### src/rtl/pp_mailbox_bridge.sv
// HPS<->fabric mailbox bridge: toggle-handshaked PIO command word drives
// per-channel TX/RX FWFT FIFOs; the result is returned on the PIO response word.
module pp_mbx_fifo #(
  parameter int W     = 8,
  parameter int DEPTH = 8,
  parameter int AW    = $clog2(DEPTH)
) (
  input  logic          i_clk,
  input  logic          i_rst,
  input  logic          i_push,
  input  logic [W-1:0]  i_wdata,
  input  logic          i_pop,
  output logic [W-1:0]  o_head,
  output logic [AW:0]   o_count
);
  logic [W-1:0]  r_mem [DEPTH];
  logic [AW-1:0] r_wptr, r_rptr;
  logic [AW:0]   r_cnt;

  // Callers gate push on not-full and pop on not-empty.
  always_ff @(posedge i_clk) begin
    if (i_rst) begin
      r_wptr <= '0;
      r_rptr <= '0;
      r_cnt  <= '0;
    end else begin
      if (i_push) r_wptr <= r_wptr + AW'(1);
      if (i_pop)  r_rptr <= r_rptr + AW'(1);
      case ({i_push, i_pop})
        2'b10:   r_cnt <= r_cnt + (AW+1)'(1);
        2'b01:   r_cnt <= r_cnt - (AW+1)'(1);
        default: r_cnt <= r_cnt;
      endcase
    end
  end

  always_ff @(posedge i_clk) begin
    if (i_push && !i_rst) r_mem[r_wptr] <= i_wdata;
  end

  assign o_head  = (r_cnt != '0) ? r_mem[r_rptr] : '0;
  assign o_count = r_cnt;
endmodule

module pp_mailbox_bridge #(
  parameter  int DATA_W = 32,
  parameter  int CH     = 4,
  parameter  int DEPTH  = 8,
  localparam int CH_W   = (CH == 1) ? 1 : $clog2(CH),
  localparam int PAY_W  = DATA_W - 2 - CH_W
) (
  input  logic                clk_clk,
  input  logic                reset_reset,
  input  logic [DATA_W-1:0]   pp_out_axi_export,
  output logic [DATA_W-1:0]   pp_in_axi_export,
  output logic [CH*PAY_W-1:0] tx_data,
  output logic [CH-1:0]       tx_valid,
  input  logic [CH-1:0]       tx_ready,
  input  logic [CH*PAY_W-1:0] rx_data,
  input  logic [CH-1:0]       rx_valid,
  output logic [CH-1:0]       rx_ready,
  output logic [CH-1:0]       rx_pending
);
  localparam int CW = $clog2(DEPTH) + 1;
  localparam logic [1:0] S_IDLE = 2'd0;
  localparam logic [1:0] S_EXEC = 2'd1;
  localparam logic [1:0] S_ACK  = 2'd2;

  logic [DATA_W-1:0] r_cmd_q, r_resp;
  logic [1:0]        r_state;
  logic              r_last_tog, r_tog, r_op;
  logic [CH_W-1:0]   r_ch;
  logic [PAY_W-1:0]  r_pay, r_rdata;
  logic              r_err, r_rdv;

  logic [CH-1:0]            w_sel, w_tx_full, w_rx_full;
  logic [CH-1:0]            w_tx_push, w_tx_pop, w_rx_push, w_rx_pop;
  logic [CH-1:0][CW-1:0]    w_tx_cnt, w_rx_cnt;
  logic [CH-1:0][PAY_W-1:0] w_rx_head;
  logic                     w_exec, w_ch_ok, w_tx_full_sel, w_rx_empty_sel;
  logic                     w_err, w_rdv;
  logic [PAY_W-1:0]         w_rd;
  logic [DATA_W-1:0]        w_resp;

  assign w_exec = (r_state == S_EXEC);

  for (genvar c = 0; c < CH; c++) begin : g_ch
    assign w_sel[c]      = (r_ch == CH_W'(c));
    assign w_tx_full[c]  = (w_tx_cnt[c] == CW'(DEPTH));
    assign w_rx_full[c]  = (w_rx_cnt[c] == CW'(DEPTH));
    assign tx_valid[c]   = |w_tx_cnt[c];
    assign rx_pending[c] = |w_rx_cnt[c];
    assign rx_ready[c]   = ~w_rx_full[c];
    assign w_tx_push[c]  = w_exec & ~r_op & w_sel[c] & ~w_tx_full[c];
    assign w_tx_pop[c]   = tx_valid[c] & tx_ready[c];
    assign w_rx_push[c]  = rx_valid[c] & rx_ready[c];
    assign w_rx_pop[c]   = w_exec & r_op & w_sel[c] & rx_pending[c];

    pp_mbx_fifo #(.W(PAY_W), .DEPTH(DEPTH)) u_tx (
      .i_clk(clk_clk), .i_rst(reset_reset),
      .i_push(w_tx_push[c]), .i_wdata(r_pay), .i_pop(w_tx_pop[c]),
      .o_head(tx_data[c*PAY_W +: PAY_W]), .o_count(w_tx_cnt[c])
    );
    pp_mbx_fifo #(.W(PAY_W), .DEPTH(DEPTH)) u_rx (
      .i_clk(clk_clk), .i_rst(reset_reset),
      .i_push(w_rx_push[c]), .i_wdata(rx_data[c*PAY_W +: PAY_W]), .i_pop(w_rx_pop[c]),
      .o_head(w_rx_head[c]), .o_count(w_rx_cnt[c])
    );
  end

  // An out-of-range channel matches no select bit, so it gets err with no access.
  assign w_ch_ok        = |w_sel;
  assign w_tx_full_sel  = |(w_sel & w_tx_full);
  assign w_rx_empty_sel = |(w_sel & ~rx_pending);
  assign w_err          = ~w_ch_ok | (r_op ? w_rx_empty_sel : w_tx_full_sel);
  assign w_rdv          = w_ch_ok & r_op & ~w_rx_empty_sel;

  always_comb begin
    w_rd = '0;
    for (int c = 0; c < CH; c++)
      if (w_sel[c] && w_rdv) w_rd = w_rx_head[c];
  end

  always_comb begin
    w_resp              = '0;
    w_resp[DATA_W-1]    = r_tog;
    w_resp[DATA_W-2]    = r_err;
    w_resp[DATA_W-3]    = r_rdv;
    w_resp[PAY_W-1:0]   = r_rdata;
  end

  // Reset re-syncs last_tog to the live word so a stale tog starts nothing.
  always_ff @(posedge clk_clk) begin
    if (reset_reset) begin
      r_cmd_q    <= pp_out_axi_export;
      r_last_tog <= pp_out_axi_export[DATA_W-1];
      r_resp     <= {pp_out_axi_export[DATA_W-1], {(DATA_W-1){1'b0}}};
      r_state    <= S_IDLE;
      r_tog      <= 1'b0;
      r_op       <= 1'b0;
      r_ch       <= '0;
      r_pay      <= '0;
      r_err      <= 1'b0;
      r_rdv      <= 1'b0;
      r_rdata    <= '0;
    end else begin
      r_cmd_q <= pp_out_axi_export;
      case (r_state)
        S_IDLE: if (r_cmd_q[DATA_W-1] != r_last_tog) begin
          r_tog   <= r_cmd_q[DATA_W-1];
          r_op    <= r_cmd_q[DATA_W-2];
          r_ch    <= r_cmd_q[DATA_W-3 -: CH_W];
          r_pay   <= r_cmd_q[PAY_W-1:0];
          r_state <= S_EXEC;
        end
        S_EXEC: begin
          r_err   <= w_err;
          r_rdv   <= w_rdv;
          r_rdata <= w_rd;
          r_state <= S_ACK;
        end
        S_ACK: begin
          r_resp     <= w_resp;
          r_last_tog <= r_tog;
          r_state    <= S_IDLE;
        end
        default: r_state <= S_IDLE;
      endcase
    end
  end

  assign pp_in_axi_export = r_resp;
endmodule

### config.mk
export PLATFORM = asap7
export DESIGN_NAME = pp_mailbox_bridge
export DESIGN_NICKNAME = d
export VERILOG_FILES = /design/src/rtl/pp_mailbox_bridge.sv
export SDC_FILE = /design/constraint.sdc
export NUM_CORES = 2
export LEC_CHECK = 0
export ABC_AREA = 1
export BUFFER_PORTS_ARGS = -buffer_cell BUFx2_ASAP7_75t_R
export CORE_ASPECT_RATIO = 1.2
export CORE_MARGIN = 1.5
export CORE_UTILIZATION = 42
export CORNER = TC
export DETAILED_ROUTE_END_ITERATION = 10
export GPL_TIMING_DRIVEN = 0
export SLEW_MARGIN = 20
export SYNTH_ARGS = -nofsm -noshare
export SYNTH_HDL_FRONTEND = slang
export SYNTH_SLANG_ARGS = --single-unit
### constraint.sdc
# times in ps, capacitances in fF
create_clock -name clk_clk -period 750 [get_ports clk_clk]
set_input_delay 37.5 -clock clk_clk [delete_from_list [all_inputs] [get_ports clk_clk]]
set_output_delay 37.5 -clock clk_clk [all_outputs]
set_load 2 [all_outputs]
==> reports/qor.yml <==
clock_sinks: 2024
core_sq_um: 3360
synth_top_cells_by_area: "DFFHQNx1 42%, AO21x1 15%, OAI21x1 12%, NAND2x1 11%, AOI21x1 5.4%"
post_layout_min_period_ps: 519
timing.final.crit_share: 0.692
numCtsBuffers: 113
die_area_sq_um: 3730
buffer_ports.inserted: 196
finalSetupViolCount: 0
syn_area_sq_um: 1420
avgRoutedWirePerCell_microns: 3.42
crit_path_frequent_cell: "BUFx2"
design.portCount: 310
cp-start-kind: "flip-flop"
wirelength_microns: 44900
tritoncts_clock_tree: "built"
syn_to_final_growth_pct: 12.1
critical_path.max_fanout: 10
gr-usage-all-layers: 0.139
worst_r2r_path_depth: 13
dp_hpwl_microns: 33200
grt_pass1_wl_microns: 62700
diodes: 0
finalNonFillerCells: 13100
power.ir.vdd_worst_mv: 4.12
worst-setup-path-type: "reg -> out"
critPathMaxStageDelay_ps: 56
synth.lib_cells_used.distinct: 35
route.detailed.drc: 0
tightest_slew_ps: 138
yosysWarningCount: 1
setup_tns_final_ps: 0
initial_core_util: 0.421
arrival_ps: 482
power_leakage_nw: 1560
dp_cells: 11900
final.setup_skew_ps: 16.3
timing.critical_path.required_ps: 713
drv_cap: 0
avgSynthCellArea_sq_um: 0.129
die-height_microns: 66.6
pwr_density_cell_nw_per_um2: 6490
dpl_cell_area_sq_um: 1450
finish.instance_area_sq_um: 1590
clkSlewWorstSetupHoldPaths_ps: 17
ys.flop_type: "DFFHQNx1"
clk-insertion-delay-late_ps: 132
synthDominantCellAreaShare: 0.417
first_iter_violations: 2078
cp_endpoint: "tx_data[69]"
first_pass_iters: 5
synthArstFlopShare: 0
min_path_type: "in -> reg"
yosys.area.top_type: "DFFHQNx1"
maximum_number_of_pins_on_one_net_before_global_route_repair: 25
critical_path.reg2reg.endpoint: "g_ch[1].u_rx.r_mem[7][15]$_DFFE_PP_"
crit_path_start: "g_ch[2].u_tx.o_count[0]$_SDFFE_PP0P_"
timing.critical_path.to_type: "output pin"
post_route_cells_drive_above_1_share: 0.235
global_route.overflow_total: 0
postSynthRegisterBits: 2024
cts_htree_levels: 3
rsz_0062_raised_after_global_routing: "false"
first_global_vias: 95700
gp_congestion: 0.615
synth.net_count: 11200
clock_tree.root_cell: "BUFx16f"
post_cts_resize_count: 0
vias: 108000
std_cell_rows: 235
drv_slew: 0
post_synth_inst_count: 11000
timing.critical_path.cells: "BUFx3 > AND2x2 > NAND2x1 > NOR2x1 > BUFx2 > BUFx2 > AOI21x1 > BUFx2"
fillers: 16700
ys_seq_area_frac: 0.417
worstReg2RegStart: "g_ch[1].u_rx.o_count[0]$_SDFFE_PP0P_"
status: "finished, final reports clean"
max_clk_rate_mhz: 1930
ctsLongestPathBuffers: 4
slowest_stage: "BUFx2"
hold_viol: 0
fp.dieW_microns: 56.0
finish.net_count: 12500
detail-route-antenna-nets: 0
timing.slew.headroom: 0.568
timing.reg2reg.setup_slack_ps: 309
finish.utilization: 0.472
vias_per_cell: 8.25
==> cells in the final DEF (no fill, tap or decap), types with 18 or more instances in the layout <==
cell and n:
AND3x1 95, AO21x1 2432, INVx1 336, AOI21x1 656, OAI21x1 1412, BUFx6f 18
OR3x1 613, DFFHQNx1 2024, BUFx2 2160, NOR2x1 160, AND2x2 242, BUFx3 141
BUFx24 108, BUFx10 25, NAND2x1 1743, OA21x2 125, BUFx4f 25
==> layer usage <==
| layer | share of wire | vias up | wire length (microns) | GRT usage |
|---|---|---|---|---|
| M1 | - | 39700 | - | - |
| M6 | 0.00011 | 6 | 5 | 0 |
| M2 | 0.36 | 61500 | 16000 | 0.306 |
| M4 | 0.092 | 622 | 4140 | 0.0273 |
| M7 | 0.00036 | - | 16 | 0 |
| M5 | 0.028 | 14 | 1240 | 0.0246 |
| M3 | 0.52 | 6540 | 23500 | 0.311 |
==> cell families (layout without fill, tap and decap cells) <==
kind of cell | after synthesis | in the layout | share of synthesized area
adders and majority gates | 4 | 4 | 0.000577
DFF | 2024 | 2024 | 0.417
and+or+nand+nor | 2891 | 2891 | 0.180
other | 1 | 1 | 0.0000309
xor gates and xnor gates | 2 | 2 | 0.000226
buffers and inverters | 1458 | 2867 | 0.0719
AOI/OAI and AO/OA | 4632 | 4632 | 0.330
==> state kept, by name (all words and copies together), names as in the netlist, named ones only <==
signal,flops
g_ch.u_tx.r_mem,896
r_err,1
r_state,2
r_tog,1
r_ch,2
r_last_tog,1
pp_in_axi_export,31
g_ch.u_tx.o_count,16
g_ch.u_rx.r_rptr,12
r_pay,28
g_ch.u_rx.r_mem,896
r_op,1
r_cmd_q,32
g_ch.u_rx.r_wptr,12
g_ch.u_tx.r_wptr,12
g_ch.u_rx.o_count,16
r_rdv,1
r_rdata,28
g_ch.u_tx.r_rptr,12
==> worst max-delay path: cells and delay by family, from the launching register on <==
kind | cells | cell delay, ps
AND/OR/NAND/NOR | 3 | 91
buffers and inverters | 4 | 165
flip-flops | 1 | 48
AO/OA/AOI/OAI | 1 | 33
==> metrics by stage <==
step	worst slack, ps	hold WS (ps)	total power [mW]
floorplan	394	26.9	6.52
global placement	327	43.3	7.29
detailed placement	326	43.2	7.33
CTS	204	0.572	10.3
global route	202	12.5	10.5
finish	231	22.5	10.3
==> cell type report <==
| cell class | instances | area, sq um | area share |
|---|---|---|---|
| tap | 707 | 20.6 | 0.0130 |
| tie | 1 | 0.0437 | 0.0000276 |
| buffer | 1119 | 86.9 | 0.0548 |
| inverter | 339 | 14.9 | 0.00937 |
| timing repair buffer | 1204 | 87.8 | 0.0553 |
| sequential | 2024 | 590 | 0.372 |
| multi-input combinational | 7529 | 724 | 0.456 |
| clock inverter | 27 | 3.75 | 0.00236 |
| clock buffer | 178 | 58.9 | 0.0371 |
==> worst min path at each step <==
stage | start | endpoint | slack, ps | cells after the start
after floorplan | pp_out_axi_export[0] | r_cmd_q[0]$_DFF_P_ | 27 | 0
after global placement | pp_out_axi_export[5] | r_cmd_q[5]$_DFF_P_ | 43 | 1
after detailed placement | pp_out_axi_export[5] | r_cmd_q[5]$_DFF_P_ | 43 | 1
after CTS | rx_data[5] | g_ch[0].u_rx.r_mem[2][5]$_DFFE_PP_ | 0.6 | 7
after global routing | rx_data[5] | g_ch[0].u_rx.r_mem[2][5]$_DFFE_PP_ | 13 | 7
final | rx_data[99] | g_ch[3].u_rx.r_mem[3][15]$_DFFE_PP_ | 23 | 7
==> synthesized netlist by cell type, types with 4 or more instances <==
| library cell | count |
|---|---|
| FAx1 | 4 |
| OA21x2 | 125 |
| NOR2x1 | 160 |
| BUFx3 | 141 |
| AND2x2 | 242 |
| AND3x1 | 95 |
| BUFx6f | 18 |
| NOR2x2 | 5 |
| AO21x1 | 2432 |
| NAND2x1 | 1743 |
| BUFx2 | 944 |
| NAND2x2 | 14 |
| OR3x1 | 613 |
| DFFHQNx1 | 2024 |
| BUFx12f | 9 |
| NAND3x1 | 10 |
| OAI21x1 | 1412 |
| AOI21x1 | 656 |
| INVx1 | 336 |
==> power breakdown <==
group          internal (mW)  total [mW]  leakage, nW  switching [mW]
clock network           1.75        2.96         97.2            1.20
registers               3.98        4.36          443           0.371
logic                   1.28        2.99         1020            1.71
==> timing repair <==
item                                    CTS  global route
endpoints found under the hold margin  1012             0
setup buffers                             0             0
hold buffers                           1008             0
Power figures use the tool's default switching activity.
